==> config.mk <==
export PLATFORM = asap7
export DESIGN_NAME = slave_b_channel_resp_queue
export DESIGN_NICKNAME = d
export VERILOG_FILES = /design/src/rtl/slave_b_channel_resp_queue.sv
export SDC_FILE = /design/constraint.sdc
export NUM_CORES = 1
export LEC_CHECK = 0
export BUFFER_PORTS_ARGS = -buffer_cell BUFx3_ASAP7_75t_R
export CAP_MARGIN = 20
export CORE_AREA = 0.8 0.8 11.1 11.3
export CORNER = WC
export DETAILED_ROUTE_END_ITERATION = 10
export DIE_AREA = 0 0 11.9 12.1
export PLACE_DENSITY = 0.8
export SLEW_MARGIN = 5
export SYNTH_ARGS = -nofsm -noshare
export SYNTH_HDL_FRONTEND = slang
export SYNTH_SLANG_ARGS = --single-unit
==> constraint.sdc <==
# times in ps, capacitances in fF
create_clock -name clk -period 885 [get_ports clk]
set_clock_uncertainty 5 [all_clocks]
set_input_delay 44.25 -clock clk [delete_from_list [all_inputs] [get_ports clk]]
set_output_delay 44.25 -clock clk [all_outputs]
set_load 0.5 [all_outputs]
==> src/rtl/slave_b_channel_resp_queue.sv <==
// slave_b_channel_resp_queue
// Merges write responses from the error path (source 1) and the posted-write
// path (source 2) into one AXI4 slave B channel. A round-robin arbiter selects
// one source per cycle. The granted response goes into a first-word-fall-through
// FIFO, and the FIFO head drives BVALID/BRESP/BID with a full handshake.
// Optional feature macro: SLAVE_B_RESP_ERR_CNT_EN adds a saturating err_count
// output. The counter advances on every delivered SLVERR or DECERR response.
module slave_b_channel_resp_queue #(
  parameter int ID_WIDTH  = 4,
  parameter int DEPTH     = 8,
  parameter int CNT_WIDTH = 16
) (
  input  logic                      clk,
  input  logic                      arst,
  input  logic                      in1_bvalid,
  input  logic [1:0]                in1_bresp,
  input  logic [ID_WIDTH-1:0]       in1_bid,
  output logic                      in1_bready,
  input  logic                      in2_bvalid,
  input  logic [1:0]                in2_bresp,
  input  logic [ID_WIDTH-1:0]       in2_bid,
  output logic                      in2_bready,
  output logic                      BVALID,
  output logic [1:0]                BRESP,
  output logic [ID_WIDTH-1:0]       BID,
  input  logic                      BREADY,
  output logic [$clog2(DEPTH):0]    q_count
`ifdef SLAVE_B_RESP_ERR_CNT_EN
  ,
  output logic [CNT_WIDTH-1:0]      err_count
`endif
);

  localparam int AW = $clog2(DEPTH);
  localparam int EW = ID_WIDTH + 2;
  localparam logic [AW:0] PTR_ONE = (AW+1)'(1);

  logic [AW:0]   r_wr_ptr;
  logic [AW:0]   r_rd_ptr;
  logic [EW-1:0] r_mem [DEPTH];
  // 0: source 1 wins a tie, 1: source 2 wins a tie
  logic          r_prio;

  logic          w_empty;
  logic          w_full;
  logic          w_pop;
  logic          w_space;
  logic          w_gnt1;
  logic          w_gnt2;
  logic          w_push;
  logic [EW-1:0] w_push_data;
  logic [EW-1:0] w_head;

  assign w_empty = (r_wr_ptr == r_rd_ptr);
  assign w_full  = (r_wr_ptr[AW-1:0] == r_rd_ptr[AW-1:0]) && (r_wr_ptr[AW] != r_rd_ptr[AW]);

  // BVALID depends only on the registered pointers. This keeps it free of any
  // combinational path from the inputs and from BREADY.
  assign BVALID  = !w_empty;
  assign w_pop   = BVALID && BREADY;

  // A full FIFO still accepts a push when the head leaves in the same cycle.
  // Reset holds both ready outputs low.
  assign w_space = !arst && (!w_full || w_pop);

  // Round-robin grant. Only one source is pushed per cycle.
  always_comb begin
    w_gnt1 = 1'b0;
    w_gnt2 = 1'b0;
    if (w_space) begin
      if (in1_bvalid && in2_bvalid) begin
        if (r_prio == 1'b0) w_gnt1 = 1'b1;
        else                w_gnt2 = 1'b1;
      end else if (in1_bvalid) begin
        w_gnt1 = 1'b1;
      end else if (in2_bvalid) begin
        w_gnt2 = 1'b1;
      end
    end
  end

  assign in1_bready  = w_gnt1;
  assign in2_bready  = w_gnt2;
  assign w_push      = w_gnt1 || w_gnt2;
  assign w_push_data = w_gnt1 ? {in1_bresp, in1_bid} : {in2_bresp, in2_bid};

  // Pointer and priority state. Reset clears the queue asynchronously.
  always_ff @(posedge clk or posedge arst) begin
    if (arst) begin
      r_wr_ptr <= '0;
      r_rd_ptr <= '0;
      r_prio   <= 1'b0;
    end else begin
      if (w_push) r_wr_ptr <= r_wr_ptr + PTR_ONE;
      if (w_pop)  r_rd_ptr <= r_rd_ptr + PTR_ONE;
      if (w_gnt1)      r_prio <= 1'b1;
      else if (w_gnt2) r_prio <= 1'b0;
    end
  end

  // Storage array. The pointers alone decide which entries are valid, so the
  // array itself needs no reset.
  always_ff @(posedge clk) begin
    if (w_push) r_mem[r_wr_ptr[AW-1:0]] <= w_push_data;
  end

  // The head entry is shown only while the queue holds data. When empty,
  // BRESP and BID read as zero, which is also their reset value.
  assign w_head  = r_mem[r_rd_ptr[AW-1:0]];
  assign BRESP   = w_empty ? 2'b00 : w_head[EW-1 -: 2];
  assign BID     = w_empty ? '0 : w_head[ID_WIDTH-1:0];
  assign q_count = r_wr_ptr - r_rd_ptr;

`ifdef SLAVE_B_RESP_ERR_CNT_EN
  logic [CNT_WIDTH-1:0] r_err_count;

  // Count delivered SLVERR/DECERR responses and hold at all-ones.
  always_ff @(posedge clk or posedge arst) begin
    if (arst) begin
      r_err_count <= '0;
    end else if (w_pop && BRESP[1] && (r_err_count != {CNT_WIDTH{1'b1}})) begin
      r_err_count <= r_err_count + CNT_WIDTH'(1);
    end
  end

  assign err_count = r_err_count;
`endif

endmodule

==> asap7_excerpts/config.mk <==
# Excerpt of asap7/config.mk
# The design's config.mk overrides what is set with ?=.
export DONT_USE_CELLS          = *x1p*_ASAP7* *xp*_ASAP7*
export DONT_USE_CELLS          += SDF* ICG*
export PLACE_DENSITY ?= 0.60
export MIN_ROUTING_LAYER       ?= M2
export MIN_CLK_ROUTING_LAYER   ?= M4
export MAX_ROUTING_LAYER       ?= M7
==> asap7_excerpts/tech.lef <==
# Excerpt of asap7/lef/asap7_tech_1x_201209.lef
LAYER M2
  TYPE ROUTING ;
  DIRECTION HORIZONTAL ;
  WIDTH 0.018 ;
  PITCH 0.045 0.036 ;
END M2
LAYER M3
  TYPE ROUTING ;
  DIRECTION VERTICAL ;
  PITCH 0.036 ;
  WIDTH 0.018 ;
END M3
LAYER M4
  TYPE ROUTING ;
  DIRECTION HORIZONTAL ;
  PITCH 0.048 ;
  WIDTH 0.024 ;
END M4
LAYER M5
  TYPE ROUTING ;
  DIRECTION VERTICAL ;
  PITCH 0.048 ;
  WIDTH 0.024 ;
END M5
LAYER M6
  TYPE ROUTING ;
  DIRECTION HORIZONTAL ;
  PITCH 0.064 ;
  WIDTH 0.032 ;
END M6
LAYER M7
  TYPE ROUTING ;
  DIRECTION VERTICAL ;
  PITCH 0.064 ;
  WIDTH 0.032 ;
  TYPE ROUTING ;
  DIRECTION VERTICAL ;
END M7
# Excerpt of asap7/lef/asap7sc7p5t_28_R_1x_220121a.lef
SITE asap7sc7p5t
  CLASS CORE ;
  SIZE 0.054 BY 0.270 ;
END asap7sc7p5t
==> asap7_excerpts/setRC.tcl <==
# Excerpt of asap7/setRC.tcl
# kohm/um and fF/um, for estimates until the routed wires are extracted.
set_layer_rc -layer M2 -resistance 4.62311E-02 -capacitance 1.84542E-01
set_layer_rc -layer M3 -resistance 3.63251E-02 -capacitance 1.53955E-01
set_layer_rc -layer M4 -resistance 2.03083E-02 -capacitance 1.89434E-01
set_layer_rc -layer M5 -resistance 1.93005E-02 -capacitance 1.71593E-01
set_layer_rc -layer M6 -resistance 1.18619E-02 -capacitance 1.76146E-01
set_layer_rc -layer M7 -resistance 1.25311E-02 -capacitance 1.47030E-01
set_wire_rc -signal -resistance 3.23151E-02 -capacitance 1.73323E-01
set_wire_rc -clock -resistance 5.13971E-02 -capacitance 1.44549E-01
==> asap7_excerpts/cells.lib <==
/* Parts of the Liberty data used for synthesis and timing (excerpt, values as in the source).
   Cells: for some kinds of gate, the type with the most total area after synthesis of run 1. It
   also covers part of the worst setup path after synthesis of run 1. Some of that path's arcs have
   their delay table, in full. Further tables are examples, with their first few index points only.
   All files have the units and conditions of the first. Everything else is left out. */
/* asap7/lib/NLDM/asap7sc7p5t_INVBUF_RVT_SS_nldm_220122.lib.gz */
library (asap7sc7p5t_INVBUF_RVT_SS_nldm_211120) {
  delay_model : table_lookup;
  capacitive_load_unit (1,ff);
  leakage_power_unit : "1pW";
  time_unit : "1ps";
  voltage_unit : "1V";
  nom_temperature : 100;
  nom_voltage : 0.63;
  operating_conditions (PVT_0P63V_100C) {
    process : 1;
    temperature : 100;
    voltage : 0.63;
  }
  lu_table_template (delay_template_7x7_x1) {
    variable_1 : input_net_transition;
    variable_2 : total_output_net_capacitance;
  }
  cell (BUFx12f_ASAP7_75t_R) {
    area : 0.26244;
    pin (Y) {
      direction : output;
      function : "A";
      timing () {
        related_pin : "A";
        timing_sense : positive_unate;
        timing_type : combinational;
        cell_fall (delay_template_7x7_x1) {
          index_1 ("5, 10, 20, 40, 80, 160, 320");
          index_2 ("5.76, 11.52, 23.04, 46.08, 92.16, 184.32, 368.64");
          values ( \
            "23.6918, 27.183, 32.9669, 43.2012, 62.624, 100.929, 177.244", \
            "25.4986, 28.969, 34.8363, 45.0602, 64.4995, 102.77, 179.099", \
            "29.0593, 32.5401, 38.3437, 48.5893, 68.0338, 106.332, 182.655", \
            "35.9052, 39.4659, 45.3064, 55.5714, 74.96, 113.255, 189.539", \
            "45.8674, 49.6192, 55.7432, 66.1975, 85.6424, 123.823, 200.111", \
            "59.0847, 63.2252, 69.7302, 80.5908, 100.303, 138.447, 214.637", \
            "76.0352, 80.6907, 87.8992, 99.342, 119.361, 157.613, 233.772" \
          );
        }
      }
    }
    pin (A) {
      direction : input;
      capacitance : 2.17579;
    }
  }
}
/* asap7/lib/NLDM/asap7sc7p5t_OA_RVT_SS_nldm_211120.lib.gz */
library (asap7sc7p5t_OA_RVT_SS_nldm_211120) {
  power_lut_template (power_template_7x7_x1) {
    variable_1 : input_transition_time;
    variable_2 : total_output_net_capacitance;
  }
  cell (OA22x2_ASAP7_75t_R) {
    area : 0.1458;
    leakage_power () {
      value : 2555.86;
    }
    pin (Y) {
      direction : output;
      function : "(A1 * B1) + (A1 * B2) + (A2 * B1) + (A2 * B2)";
      internal_power () {
        related_pin : "B2";
        when : "(!A1 * A2 * !B1)";
        rise_power (power_template_7x7_x1) {
          index_1 ("5, 10");
          index_2 ("1.44, 2.88");
          values ( \
            "0.133313, 0.139069", \
            "0.131604, 0.137127" \
          );
        }
      }
    }
    pin (A1) {
      direction : input;
      capacitance : 0.505509;
    }
    pin (A2) {
      direction : input;
      capacitance : 0.543659;
    }
    pin (B1) {
      direction : input;
      capacitance : 0.46075;
    }
    pin (B2) {
      direction : input;
      capacitance : 0.51334;
    }
  }
}
/* asap7/lib/NLDM/asap7sc7p5t_SEQ_RVT_SS_nldm_220123.lib */
library (asap7sc7p5t_SEQ_RVT_SS_nldm_220123) {
  power_lut_template (passive_power_template_7x1) {
    variable_1 : input_transition_time;
  }
  cell (DFFHQNx1_ASAP7_75t_R) {
    area : 0.2916;
    leakage_power () {
      value : 3148.24;
    }
    pin (QN) {
      direction : output;
      function : "IQN";
    }
    pin (CLK) {
      direction : input;
      capacitance : 0.446638;
      internal_power () {
        when : "(!D * !QN)";
        fall_power (passive_power_template_7x1) {
          index_1 ("5, 10, 20");
          values ( \
            "0.451302, 0.449199, 0.445102" \
          );
        }
      }
    }
    pin (D) {
      direction : input;
      capacitance : 0.524726;
    }
    ff (IQN,IQNN) {
      clocked_on : "CLK";
      next_state : "!D";
    }
  }
}
/* asap7/lib/NLDM/asap7sc7p5t_SIMPLE_RVT_SS_nldm_211120.lib.gz */
library (asap7sc7p5t_SIMPLE_RVT_SS_nldm_211120) {
  lu_table_template (delay_template_7x7_x1) {
    variable_1 : input_net_transition;
    variable_2 : total_output_net_capacitance;
  }
  cell (AND2x2_ASAP7_75t_R) {
    area : 0.08748;
    pin (Y) {
      direction : output;
      function : "(A * B)";
      timing () {
        related_pin : "B";
        timing_sense : positive_unate;
        timing_type : combinational;
        cell_fall (delay_template_7x7_x1) {
          index_1 ("5, 10, 20, 40, 80, 160, 320");
          index_2 ("1.44, 2.88, 5.76, 11.52, 23.04, 46.08, 92.16");
          values ( \
            "28.4799, 33.1928, 41.1152, 55.6228, 83.7529, 139.663, 251.243", \
            "30.1334, 34.8366, 42.7967, 57.3146, 85.4659, 141.352, 252.937", \
            "33.7086, 38.4094, 46.3877, 60.9097, 89.1309, 145.002, 256.54", \
            "40.9098, 45.5245, 53.4123, 67.8477, 96.0312, 151.862, 263.44", \
            "52.0512, 57.0897, 65.2995, 79.9126, 107.983, 163.351, 274.894", \
            "67.3305, 72.7524, 81.4372, 96.4364, 124.595, 180.207, 290.629", \
            "87.5312, 93.6967, 103.125, 118.586, 147.11, 203.057, 314.595" \
          );
        }
      }
    }
    pin (A) {
      direction : input;
      capacitance : 0.447496;
    }
    pin (B) {
      direction : input;
      capacitance : 0.490388;
    }
  }
  cell (OR3x1_ASAP7_75t_R) {
    area : 0.08748;
    leakage_power () {
      value : 1201.74;
    }
    pin (Y) {
      direction : output;
      function : "(A) + (B) + (C)";
    }
    pin (A) {
      direction : input;
      capacitance : 0.549179;
    }
    pin (B) {
      direction : input;
      capacitance : 0.510903;
    }
    pin (C) {
      direction : input;
      capacitance : 0.511424;
    }
  }
}
* Word-level counts from Yosys, hierarchy flattened *
Memory sizes are Yosys's and may differ from the RTL's.
Index checks and enable logic that the tools add are counted.

word-level totals
  flip-flop bits (word level) = 9
  RAM bits = 48
  bits of input ports = 17
  output and inout bits = 13
  logic and storage cells = 36
  memories kept = 1

cells by class
  $add $sub $neg = 3
  equal/unequal tests = 3
  multiplexer cells = 16
  reductions and logical operators = 10

memories
  name   depth  width  rd ports  clocked after Yosys merged registers in  wr ports  line  text
  r_mem  8      6      1         0                                        1         40    logic [EW-1:0] r_mem [DEPTH];

operator list
  kind                                         count
  two-way mux 1 bit                            13
  adder 4 x 1 -> 4 bit, second input constant  2
  two-way mux 6 bit                            1
  == test 4 bit                                1
  logical AND 1 bit                            4
  two-way mux 4 bit                            1
  subtractor 4 bit                             1
  == test 3 bit                                1
  logical NOT 1 bit                            3
  logical OR 1 bit                             2
  two-way mux 2 bit                            1
  nonzero test 2 bit                           1
  inequality test 1 bit                        1

* Depth between registers and ports, before layout *
Gate-level depths: netlist of run 1.

  depth after elaboration = 9
  depth in mapped cells = 8
  depth with buffers taken out = 5

* Worst setup path after synthesis of run 1 *
Ideal clock, no wire load.

  path type = flip-flop to output port
  from = reg r_rd_ptr[2]
  to = out in2_bready
  arrival time = 395.3 ps
  required time = 835.8 ps
  slack = 440.4 ps
  cell stages (with the launch flop) = 8
  buffers on the path = 3
  cells stage by stage = DFFASRHQNx1 BUFx3 XOR2x2 OR5x1 BUFx6f BUFx12f AND3x1 AND2x2

on the way
  longest elaborated chain between the ends = 6
  elaborated cells between the ends (all ways) = 9
  those cells by class = eq/ne (2); mux (1); reduce/logical (6)

ends and longest elaborated chain
  element                                                        line    text
  start: declaration                                             39      logic [AW:0] r_rd_ptr;
  start signal: assignment                                       95      if (w_pop) r_rd_ptr <= r_rd_ptr + PTR_ONE;
  == test 4 bit / == test 3 bit (equally long branches)          54, 55
  logical NOT 1 bit / logical AND 1 bit (equally long branches)  59, 55
  logical AND 1 bit / logical NOT 1 bit (equally long branches)  60, 64
  logical OR 1 bit *                                             64      assign w_space = !arst && (!w_full || w_pop);
  logical AND 1 bit *                                            64
  two-way mux 1 bit *                                            70      if (w_space) begin
  end: declaration                                               22      output logic in2_bready,

Every way passes the cells marked *; elsewhere a longest branch is shown, timed or not.

* Worst setup path in the final report of run 1 *
  from = reg r_rd_ptr[0]
  to = out q_count[2]

on the way
  longest elaborated chain between the ends = 1

ends and longest elaborated chain
  element           line  text
  subtractor 4 bit  112   assign q_count = r_wr_ptr - r_rd_ptr;
  end: declaration  27    output logic [$clog2(DEPTH):0] q_count

No other way between the ends.

* Use of the excerpt's cells after synthesis of run 1 *
instances and area
  library cell      count  total area (µm²)
  DFFHQNx1          48     13.997
  OA22x2            42     6.124
  OR3x1             54     4.724
  AND2x2            14     1.225
  BUFx12f           1      0.262
  other types (30)  231    24.946
  total             390    51.278

* Worst setup path after synthesis of run 1, arc by arc *
Ideal clock, no wire load.

launch
  path type = flip-flop to output port
  clock arrival at the launching flip-flop = 0.0 ps

arcs
  library cell  timing arc  edges         slew at the input (ps)  fanout  load (fF)  arc delay (ps)  arrival at the output (ps)
  DFFASRHQNx1   CLK to QN   rise to fall  0.0                     2       2.43       97.6            97.6
  BUFx3         A to Y      fall to fall  55.3                    10      7.07       52.6            150.2
  XOR2x2        B to Y      fall to fall  31.6                    2       0.94       44.8            195.0
  OR5x1         D to Y      fall to fall  16.4                    1       1.12       75.8            270.8
  BUFx6f        A to Y      fall to fall  30.6                    8       6.94       37.0            307.8
  BUFx12f       A to Y      fall to fall  19.2                    10      5.06       28.4            336.2
  AND3x1        C to Y      fall to fall  12.2                    2       1.39       28.5            364.7
  AND2x2        B to Y      fall to fall  20.0                    1       0.50       30.6            395.3

end of the path
  arrival time = 395.3 ps
  required time = 835.8 ps
  slack = 440.4 ps

==> results of run 1 <==
through the flow:
| step | instance area [µm²] | hold slack (ps) |
|---|---|---|
| after floorplan | 51.6 | 47.6 |
| after global placement | 53.8 | 80.3 |
| after detailed placement | 53.8 | 84.3 |
| after CTS | 55.5 | 2.66 |
| after global routing | 55.5 | 13.2 |
| final | 55.5 | 13.5 |
routing by layer:
layer | wire length, µm | global-route usage | vias up
M1 | - | - | 1388
M6 | 0 | 0 | 0
M2 | 391 | 0.230 | 2017
M3 | 520 | 0.173 | 270
M5 | 27 | 0.0263 | 0
M4 | 128 | 0.0253 | 35
M7 | 0 | 0 | -
worst reg2reg max path, delay by kind of cell, from the launching register on:
kind            cells  stage delay, ps
compound gates      1              56
xor+xnor            1              59
buf+inv             1             125
flops               1             171
simple gates        2             207
area by class of cell:
| class | instances | area [µm²] | area share |
|---|---|---|---|
| Sequential cell | 57 | 17.4 | 0.313 |
| Clock inverter | 3 | 0.248 | 0.00446 |
| Tap cell | 76 | 2.22 | 0.0399 |
| Inverter | 58 | 2.57 | 0.0462 |
| Clock buffer | 13 | 1.21 | 0.0218 |
| Timing Repair Buffer | 36 | 3.08 | 0.0554 |
| Tie cell | 9 | 0.394 | 0.00709 |
| Multi-Input combinational cell | 243 | 28.4 | 0.512 |
flip-flops by register name, indices dropped and copies added (netlist names):
register  count
r_rd_ptr      4
r_wr_ptr      4
r_prio        1
r_mem        48
final timing paths:
check | cells after the start | endpoint | slack, ps
max in group asynchronous | 2 | r_rd_ptr[0]$_DFFE_PP0P_ | 800
setup reg to reg | 5 | r_mem[3][4]$_DFFE_PP_ | 258
setup / recovery | 7 | q_count[2] | 222
hold reg to reg | 2 | r_mem[3][1]$_DFFE_PP_ | 95
hold / removal | 2 | r_rd_ptr[3]$_DFFE_PP0P_ | 14
min in group clk | 4 | r_prio$_DFFE_PP0P_ | 25
power groups by stage:
stage | Combinational, mW | Clock, mW | Sequential, mW
after floorplan | 0.185 | 0 | 0.136
after global placement | 0.209 | 0 | 0.144
after detailed placement | 0.212 | 0 | 0.145
after CTS | 0.213 | 0.0407 | 0.142
after global routing | 0.223 | 0.0433 | 0.144
final | 0.214 | 0.0409 | 0.142
cell families (layout without fill, tap and decap cells):
logic type | after synthesis | count (layout)
simple gates | 132 | 132
compound gates | 94 | 94
buf+inv | 89 | 110
flops | 57 | 57
xor+xnor | 15 | 15
fa+ha+maj | 2 | 2
other cells | 1 | 9
cells in the final DEF (no fill, tap or decap), drive strengths merged:
cell	instances
BUF	49
AND2	14
OA211	30
OR4	6
AND5	1
OR2	1
TIEHI	9
DFFASRHQN	9
OAI21	2
XNOR2	11
FA	2
OA31	12
AO21	6
NAND2	27
AND3	10
OAI22	1
AOI21	1
DFFHQN	48
OR3	54
AND4	3
OA22	42
XOR2	4
OR5	4
INV	61
NOR2	12
==> impl_metrics.tcl, run 1 <==
set metrics [dict create \
    p_sw_uw 138 \
    power_density_nw_per_um2 7150 \
    crit_start "r_rd_ptr[0]$_DFFE_PP0P_" \
    cts_tree "built" \
    overflow 0 \
    die_h_um 12.1 \
    synthArstFlopShare 0.158 \
    cp-end-kind "output pin" \
    clockRootBuffer "BUFx2" \
    hold_violations 0 \
    clk_latency_ps 96 \
    combPwrFrac 0.539 \
    yosysSeqAreaShare 0.339 \
    final_nets 433 \
    finalMaxSlewViolations 0 \
    power_leakage_nw 575 \
    dp_cells 475 \
    critPathSlowestCell "BUFx3" \
    syn_inst 390 \
    grt_usage 0.0926 \
    synth_comb_area_leader "compound AO/OA/AOI/OAI gates" \
    hold_class "in -> async" \
    ioPinCount 30 \
    die_w_um 11.9 \
    ctsHoldBuffers 3 \
    fin_util 0.528 \
    synthXorXnorAreaFrac 0.0478 \
    synth-seq-cells 57 \
    yosysMostFrequentCell "INVx1" \
    synth_common_cells "57 x INVx1, 54 x OR3x1, 48 x DFFHQNx1, 42 x OA22x2, 30 x OA211x2" \
    vias 3710 \
    clkPwrFrac 0.103 \
    start_util 0.487 \
    yosysTopAreaCellShare 0.273 \
    cp.required_ps 836 \
    ant_nets 0 \
    synth_warnings 1 \
    syn_to_final_growth_pct 8.33 \
    h-tree-depth 3 \
    rows 38 \
    cap_violations 0 \
    min_period_ps 663 \
    slowest_delay_ps 119 \
    yosys.area_share.adder 0.00796 \
    finalWorstSetupSlack_ps 222 \
    path_cells "BUFx3 > INVx1 > AND2x2 > FAx1 > FAx1 > INVx1 > BUFx3" \
    setup_violations 0 \
    yosys.area_share.simple 0.240 \
    clkTransAtPathRegs_ps 50 \
    cts-resized-gates 0 \
    pre_cts_ws_ps 297 \
    wire_per_inst_um 2.16 \
    synth.distinct_cells 35 \
    p_total_uw 397 \
    yosysTopAreaCell "DFFHQNx1" \
    sw_frac_of_total 0.347 \
    ys.flop_type "DFFHQNx1" \
    drc_errors 0 \
    io_buffers 29 \
    cp-start-kind "flip-flop" \
    fmax_ghz 1.51 \
    firstDrtPassIters 4 \
    n_antenna_cell 0 \
    rsz0062_at_grt "false" \
    criticalPathCategory "reg -> out" \
    relSlewSlack 0.234 \
    fin_tns_setup_ps 0 \
    fin_cells 495 \
    critPathArrivalTime_ps 614 \
    synth_area_um2 51.3 \
    status "finished clean" \
    crit_family "buffers and inverters" \
    routed_wl_um 1070 \
    p_seq_frac 0.358 \
    globalplace.congestion 0.573 \
    cts_buffers 9 \
    grt_first_pass_wirelength_um 1660 \
    grt_max_degree 51 \
    dieArea_um2 144 \
    netlist_top_cells_area "DFFHQNx1 27%, OA22x2 12%, OR3x1 9.2%" \
    postCtsSetupBuffers 0 \
    vias_per_cell 7.49 \
    cp_max_fo 50 \
    period_share 0.749 \
    drive_gt1_frac 0.413 \
    dp_hpwl_um 736 \
    num-fill-cells 513 \
    synth_compound_area_frac 0.259 \
    p_int_uw 259 \
    core_area_um2 105 \
    avgSynthCellArea_um2 0.131 \
    cts_sinks 57 \
    r2r-start "r_rd_ptr[2]$_DFFE_PP0P_" \
    grt_pass1_vias 3367 \
    path_buf_inv 4 \
    clockBufferDepth 2 \
    drt_iter0_drc 189 \
    worst_slew_pin_slew_ps 245 \
    ir_worst_vdd_uv 2970 \
]
Note: power is estimated with default switching activity, not from simulation.
==> inputs of run 2 (changes only) <==
--- a/config.mk
+++ b/config.mk
@@ -11,7 +11,7 @@
 export CORNER = WC
 export DETAILED_ROUTE_END_ITERATION = 10
 export DIE_AREA = 0 0 11.9 12.1
-export PLACE_DENSITY = 0.8
+export PLACE_DENSITY = 0.82
 export SLEW_MARGIN = 5
 export SYNTH_ARGS = -nofsm -noshare
 export SYNTH_HDL_FRONTEND = slang
==> constraint.sdc (replaced) <==
# times in ps, capacitances in fF
create_clock -name clk -period 550 [get_ports clk]
set_clock_uncertainty 5 [all_clocks]
set_input_delay 27.5 -clock clk [delete_from_list [all_inputs] [get_ports clk]]
set_output_delay 27.5 -clock clk [all_outputs]
set_load 0.5 [all_outputs]
==> run 2 against run 1 <==
Against the previous run:
- sequential share of layout area down 0.82 points
- combinational power grew 72%
- clock-buffer cell count rose by 1
- clock power is 55% higher
- cell area up 2.7%
- cell count is 3.4% higher
==> impl_metrics.tcl, run 2 (synthesis results as in run 1) <==
set metrics [dict create \
    cts_buffers 9 \
    grt_max_degree 29 \
    grt_first_pass_wirelength_um 1690 \
    fin_tns_setup_ps 0 \
    die_h_um 12.1 \
    io_buffers 29 \
    r2r_cells 6 \
    cp-start-kind "flip-flop" \
    critPathSlowestCell "DFFASRHQNx1" \
    power_leakage_nw 601 \
    vias_per_cell 7.28 \
    fmax_ghz 1.86 \
    clockBufferDepth 2 \
    largest_register_ffs 48 \
    placedInstanceArea_um2 54.3 \
    criticalPathCategory "reg -> out" \
    grt_pass1_vias 3395 \
    rows 38 \
    core_area_um2 105 \
    die_w_um 11.9 \
    rsz0062_at_grt "true" \
    globalplace.congestion 0.559 \
    clkTransAtPathRegs_ps 52 \
    cp_max_fo 5 \
    syn_to_final_growth_pct 11.3 \
    clk_latency_ps 94 \
    fin_util 0.542 \
    drive_gt1_frac 0.445 \
    r2r-start "r_rd_ptr[0]$_DFFE_PP0P_" \
    cpMostUsedCell "BUFx3" \
    final_cell_mix "55 x INVx1, 54 x OR3x1, 48 x DFFHQNx1, 42 x OA22x2, 33 x BUFx3" \
    wire_per_inst_um 2.14 \
    relSlewSlack 0.262 \
    overflow 0 \
    cap_violations 0 \
    stdcell_area_um2 57.1 \
    worst_slew_pin_slew_ps 236 \
    power_density_nw_per_um2 11500 \
    ir_worst_vdd_uv 4830 \
    drt_iter0_drc 136 \
    hold_end "r_rd_ptr[0]$_DFFE_PP0P_" \
    setup_violations 0 \
    slowest_delay_ps 122 \
    hold_class "in -> reg" \
    ioPinCount 30 \
    r2r-end "r_mem[4][5]$_DFFE_PP_" \
    min_period_ps 537 \
    cp.required_ps 518 \
    routed_wl_um 1100 \
    cts_sinks 57 \
    dieArea_um2 144 \
    period_share 0.976 \
    min_from "BREADY" \
    grt_usage 0.0935 \
    firstDrtPassIters 4 \
    reg2reg_slack_ps 20 \
    h-tree-depth 3 \
    path_cells "BUFx3 > XNOR2x1 > INVx3 > OR5x2 > AND3x1 > AND2x2 > BUFx3" \
    drc_errors 0 \
    ant_nets 0 \
    finalMaxSlewViolations 0 \
    cts_tree "built" \
    cp-end-kind "output pin" \
    dp_hpwl_um 741 \
    final_nets 450 \
    vias 3726 \
    n_antenna_cell 0 \
    status "finished clean" \
    clockRootBuffer "BUFx2" \
    start_util 0.487 \
    layout_commonest_cell "INVx1" \
    hold_violations 0 \
    holdPathStages 4 \
    critPathArrivalTime_ps 504 \
]
-- run 2: worst max-delay path by stage --
| stage | start | to | slack [ps] | depth (start not counted) |
|---|---|---|---|---|
| after detailed placement | r_wr_ptr[3]$_DFFE_PP0P_ | r_mem[2][1]$_DFFE_PP_ | 46 | 5 |
| after global routing | r_rd_ptr[0]$_DFFE_PP0P_ | in2_bready | -2 | 7 |
| after CTS | r_rd_ptr[0]$_DFFE_PP0P_ | q_count[3] | 0.7 | 7 |
| after global placement | r_wr_ptr[3]$_DFFE_PP0P_ | r_mem[6][3]$_DFFE_PP_ | 53 | 5 |
| final | r_rd_ptr[0]$_DFFE_PP0P_ | in2_bready | 13 | 7 |
| after floorplan | r_wr_ptr[1]$_DFFE_PP0P_ | r_mem[7][5]$_DFFE_PP_ | 112 | 6 |
-- run 2: area by class of cell --
cell class,instances,area [µm²]
multi-input cells,243,28.5
clock buffers,14,1.24
tie cells,9,0.394
clock inverters,2,0.146
repair buffers,53,4.55
well taps,76,2.22
inverters,58,2.60
flip-flops and latches,57,17.4
fillers,521,48.2
-- run 2: worst max-delay path, delay by kind of cell, from the launching register on --
family / cells / cell delay [ps]
simple gates: 3 / 170
flops: 1 / 122
buf+inv: 3 / 86
xor+xnor: 1 / 30
-- run 2: timing repair --
action                                  CTS  global route
setup buffers                             2             5
hold endpoints to repair                 14             0
pin swaps                                 0             3
cloned                                    1             1
endpoints found under the setup margin    2             4
hold buffers                              6             0
resized for setup                         5             5
-- run 2: layer usage --
metal  track usage  vias up  wire (µm)
M7               0        -          0
M6               0        0          0
M5          0.0181        0         18
M3           0.185      267        554
M1               -     1423          -
M4          0.0236       27        144
M2           0.229     2009        380
-- run 2: power breakdown --
group / switching, mW / total, mW / internal, mW
sequential: 0.0328 / 0.223 / 0.190
clock: 0.0357 / 0.0635 / 0.0278
combinational: 0.158 / 0.369 / 0.210
-- run 2: metrics by stage --
stage	setup WS [ps]	instances	power, mW	hold slack, ps
detailed placement	45.9	481	0.577	64.7
floorplan	112	398	0.517	30.9
CTS	0.719	506	0.643	3.58
finish	13.4	512	0.655	6.50
global placement	53.3	481	0.571	64.1
global route	-1.81	512	0.675	0.289
==> inputs of run 3 (changes only) <==
--- a/config.mk
+++ b/config.mk
@@ -7,11 +7,12 @@
 export LEC_CHECK = 0
 export BUFFER_PORTS_ARGS = -buffer_cell BUFx3_ASAP7_75t_R
 export CAP_MARGIN = 20
-export CORE_AREA = 0.8 0.8 11.1 11.3
+export CORE_AREA = 0.8 0.8 10.6 11.8
 export CORNER = WC
 export DETAILED_ROUTE_END_ITERATION = 10
-export DIE_AREA = 0 0 11.9 12.1
+export DIE_AREA = 0 0 11.4 12.6
 export PLACE_DENSITY = 0.82
+export REMOVE_ABC_BUFFERS = 1
 export SLEW_MARGIN = 5
 export SYNTH_ARGS = -nofsm -noshare
 export SYNTH_HDL_FRONTEND = slang
==> run 3 against run 2 <==
Against the previous run:
- maximum frequency up 0.66%
- utilization rose by 0.057 points
- clock power is 61% higher
- critical path depth is 1 lower
- critical endpoint is now in1_bready
- total power grew 4.3%
- combinational power decreased by 2%
==> impl_metrics.tcl, run 3 (synthesis results as in run 1) <==
set metrics [dict create \
    ioPinCount 30 \
    power_density_nw_per_um2 11900 \
    routed_wl_um 1070 \
    largest_register_ffs 48 \
    finalWorstSetupSlack_ps 17.0 \
    p_int_uw 458 \
    relSlewSlack 0.302 \
    grt_pass1_vias 3348 \
    min_period_ps 533 \
    clkPwrFrac 0.150 \
    layout_commonest_cell "INVx1" \
    rsz0062_at_grt "false" \
    path_buf_inv 2 \
    clockBufferDepth 2 \
    fmax_ghz 1.88 \
    wire_per_inst_um 2.12 \
    cts_buffers 9 \
    start_util 0.486 \
    m4_length_um 99 \
    slowest_delay_ps 99 \
    criticalPathCategory "reg -> out" \
    m3WireLength_um 563 \
    critPathArrivalTime_ps 501 \
    p_total_uw 683 \
    cts_tree "built" \
    period_share 0.969 \
    pre_cts_ws_ps 39.5 \
    r2r-start "r_rd_ptr[1]$_DFFE_PP0P_" \
    drive_gt1_frac 0.427 \
    p_seq_frac 0.322 \
    cp-start-kind "flip-flop" \
    drt_iter0_drc 141 \
    cp-end-kind "output pin" \
    syn_to_final_growth_pct 11.7 \
    cts_sinks 57 \
    hold_class "in -> async" \
    overflow 0 \
    path_cells "BUFx2 > XOR2x2 > OR5x2 > NAND2x1 > NOR2x1 > BUFx3" \
    clk_latency_ps 89 \
    critPathSlowestCell "DFFASRHQNx1" \
    finalMaxSlewViolations 0 \
    hold_violations 0 \
    worst_slew_pin_slew_ps 223 \
    dp_hpwl_um 747 \
    r2r-end "r_mem[2][0]$_DFFE_PP_" \
    maxUsedRoutingLayer "M5" \
    wl_m2_um 378 \
    die_h_um 12.6 \
    n_antenna_cell 0 \
    reg2reg_slack_ps 25 \
    setup_violations 0 \
    firstDrtPassIters 4 \
    p_sw_uw 224 \
    drc_errors 0 \
    num-fill-cells 477 \
    clockRootBuffer "BUFx4" \
    h-tree-depth 3 \
    final_nets 440 \
    vias 3756 \
    clkTransAtPathRegs_ps 32 \
    status "finished clean" \
    cp_max_fo 7 \
    final_cell_mix "56 x INVx1, 54 x OR3x1, 48 x DFFHQNx1, 42 x OA22x2, 30 x OA211x2" \
    grt_usage 0.0902 \
    core_area_um2 106 \
    die_w_um 11.4 \
    dieArea_um2 144 \
    rows 40 \
    grt_max_degree 50 \
    r2r_cells 6 \
    ant_nets 0 \
    cap_violations 0 \
    sw_frac_of_total 0.328 \
    cp.required_ps 518 \
    fin_cells 506 \
    ir_worst_vdd_uv 7900 \
    vias_per_cell 7.42 \
    grt_first_pass_wirelength_um 1660 \
    io_buffers 29 \
    crit_family "simple AND/OR/NAND/NOR gates" \
    globalplace.congestion 0.567 \
    power_leakage_nw 610 \
    combPwrFrac 0.528 \
    dp_cells 484 \
]
==> run 3: timing repair <==
item	in CTS	in global routing
hold endpoints to repair	3	0
cloned	0	0
setup buffers	0	2
setup endpoints to repair	10	9
hold buffers	4	0
pin swaps	1	0
resized for setup	3	4
==> run 3: power by group through the flow <==
| stage | Combinational [mW] | Sequential, mW | Clock [mW] |
|---|---|---|---|
| 2_1_floorplan | 0.256 | 0.242 | 0 |
| 3_3_place_gp | 0.347 | 0.224 | 0 |
| 3_5_place_dp | 0.353 | 0.225 | 0 |
| 4_1_cts | 0.355 | 0.221 | 0.102 |
| 5_1_grt | 0.376 | 0.223 | 0.106 |
| 6_report | 0.361 | 0.220 | 0.102 |
==> run 3: how the worst max path moves through the flow <==
stage | slack (ps) | startpoint | endpoint | cells after the start
2_1_floorplan | -453 | r_rd_ptr[0]$_DFFE_PP0P_ | r_mem[7][1]$_DFFE_PP_ | 4
3_3_place_gp | 49 | r_wr_ptr[3]$_DFFE_PP0P_ | r_mem[1][1]$_DFFE_PP_ | 5
3_5_place_dp | 39 | r_wr_ptr[3]$_DFFE_PP0P_ | r_mem[1][5]$_DFFE_PP_ | 5
4_1_cts | 3 | r_wr_ptr[2]$_DFFE_PP0P_ | in1_bready | 6
5_1_grt | 3 | r_wr_ptr[1]$_DFFE_PP0P_ | in1_bready | 6
6_report | 17 | r_wr_ptr[1]$_DFFE_PP0P_ | in1_bready | 6
==> run 3: stage by stage <==
step / utilization / setup TNS [ps] / cell area [µm²] / hold WS [ps]
after detailed placement: 0.515 / 0 / 54.3 / 65.2
after floorplan: - / -23647 / 48.8 / 31.2
after global placement: 0.515 / 0 / 54.3 / 64.4
final: 0.543 / 0 / 57.3 / 9.62
after CTS: 0.541 / 0 / 57.1 / 8.83
after global routing: 0.543 / 0 / 57.3 / 14.2
==> run 3: final cells by class <==
| cell class | instances | area [µm²] | area share |
|---|---|---|---|
| Tie cell | 9 | 0.394 | 0.00687 |
| Sequential cell | 57 | 17.4 | 0.304 |
| Tap cell | 80 | 2.33 | 0.0407 |
| Inverter | 58 | 2.58 | 0.0451 |
| Clock buffer | 15 | 2.35 | 0.0410 |
| Clock inverter | 1 | 0.0729 | 0.00127 |
| Timing Repair Buffer | 43 | 3.69 | 0.0644 |
| Multi-Input combinational cell | 243 | 28.4 | 0.497 |
==> run 3: metal layers <==
layer | up-vias | track usage
M7 | - | 0
M6 | 0 | 0
M5 | 0 | 0.0244
M4 | 36 | 0.0169
M3 | 283 | 0.194
M2 | 2032 | 0.202
M1 | 1405 | -
==> run 3: worst register-to-register path: cells and delay by family (launching register included) <==
family / cells / stage delay [ps]
AO/OA/AOI/OAI: 1 / 49
XOR/XNOR: 1 / 42
AND/OR/NAND/NOR: 2 / 167
buffers and inverters: 2 / 153
flip-flops: 1 / 104
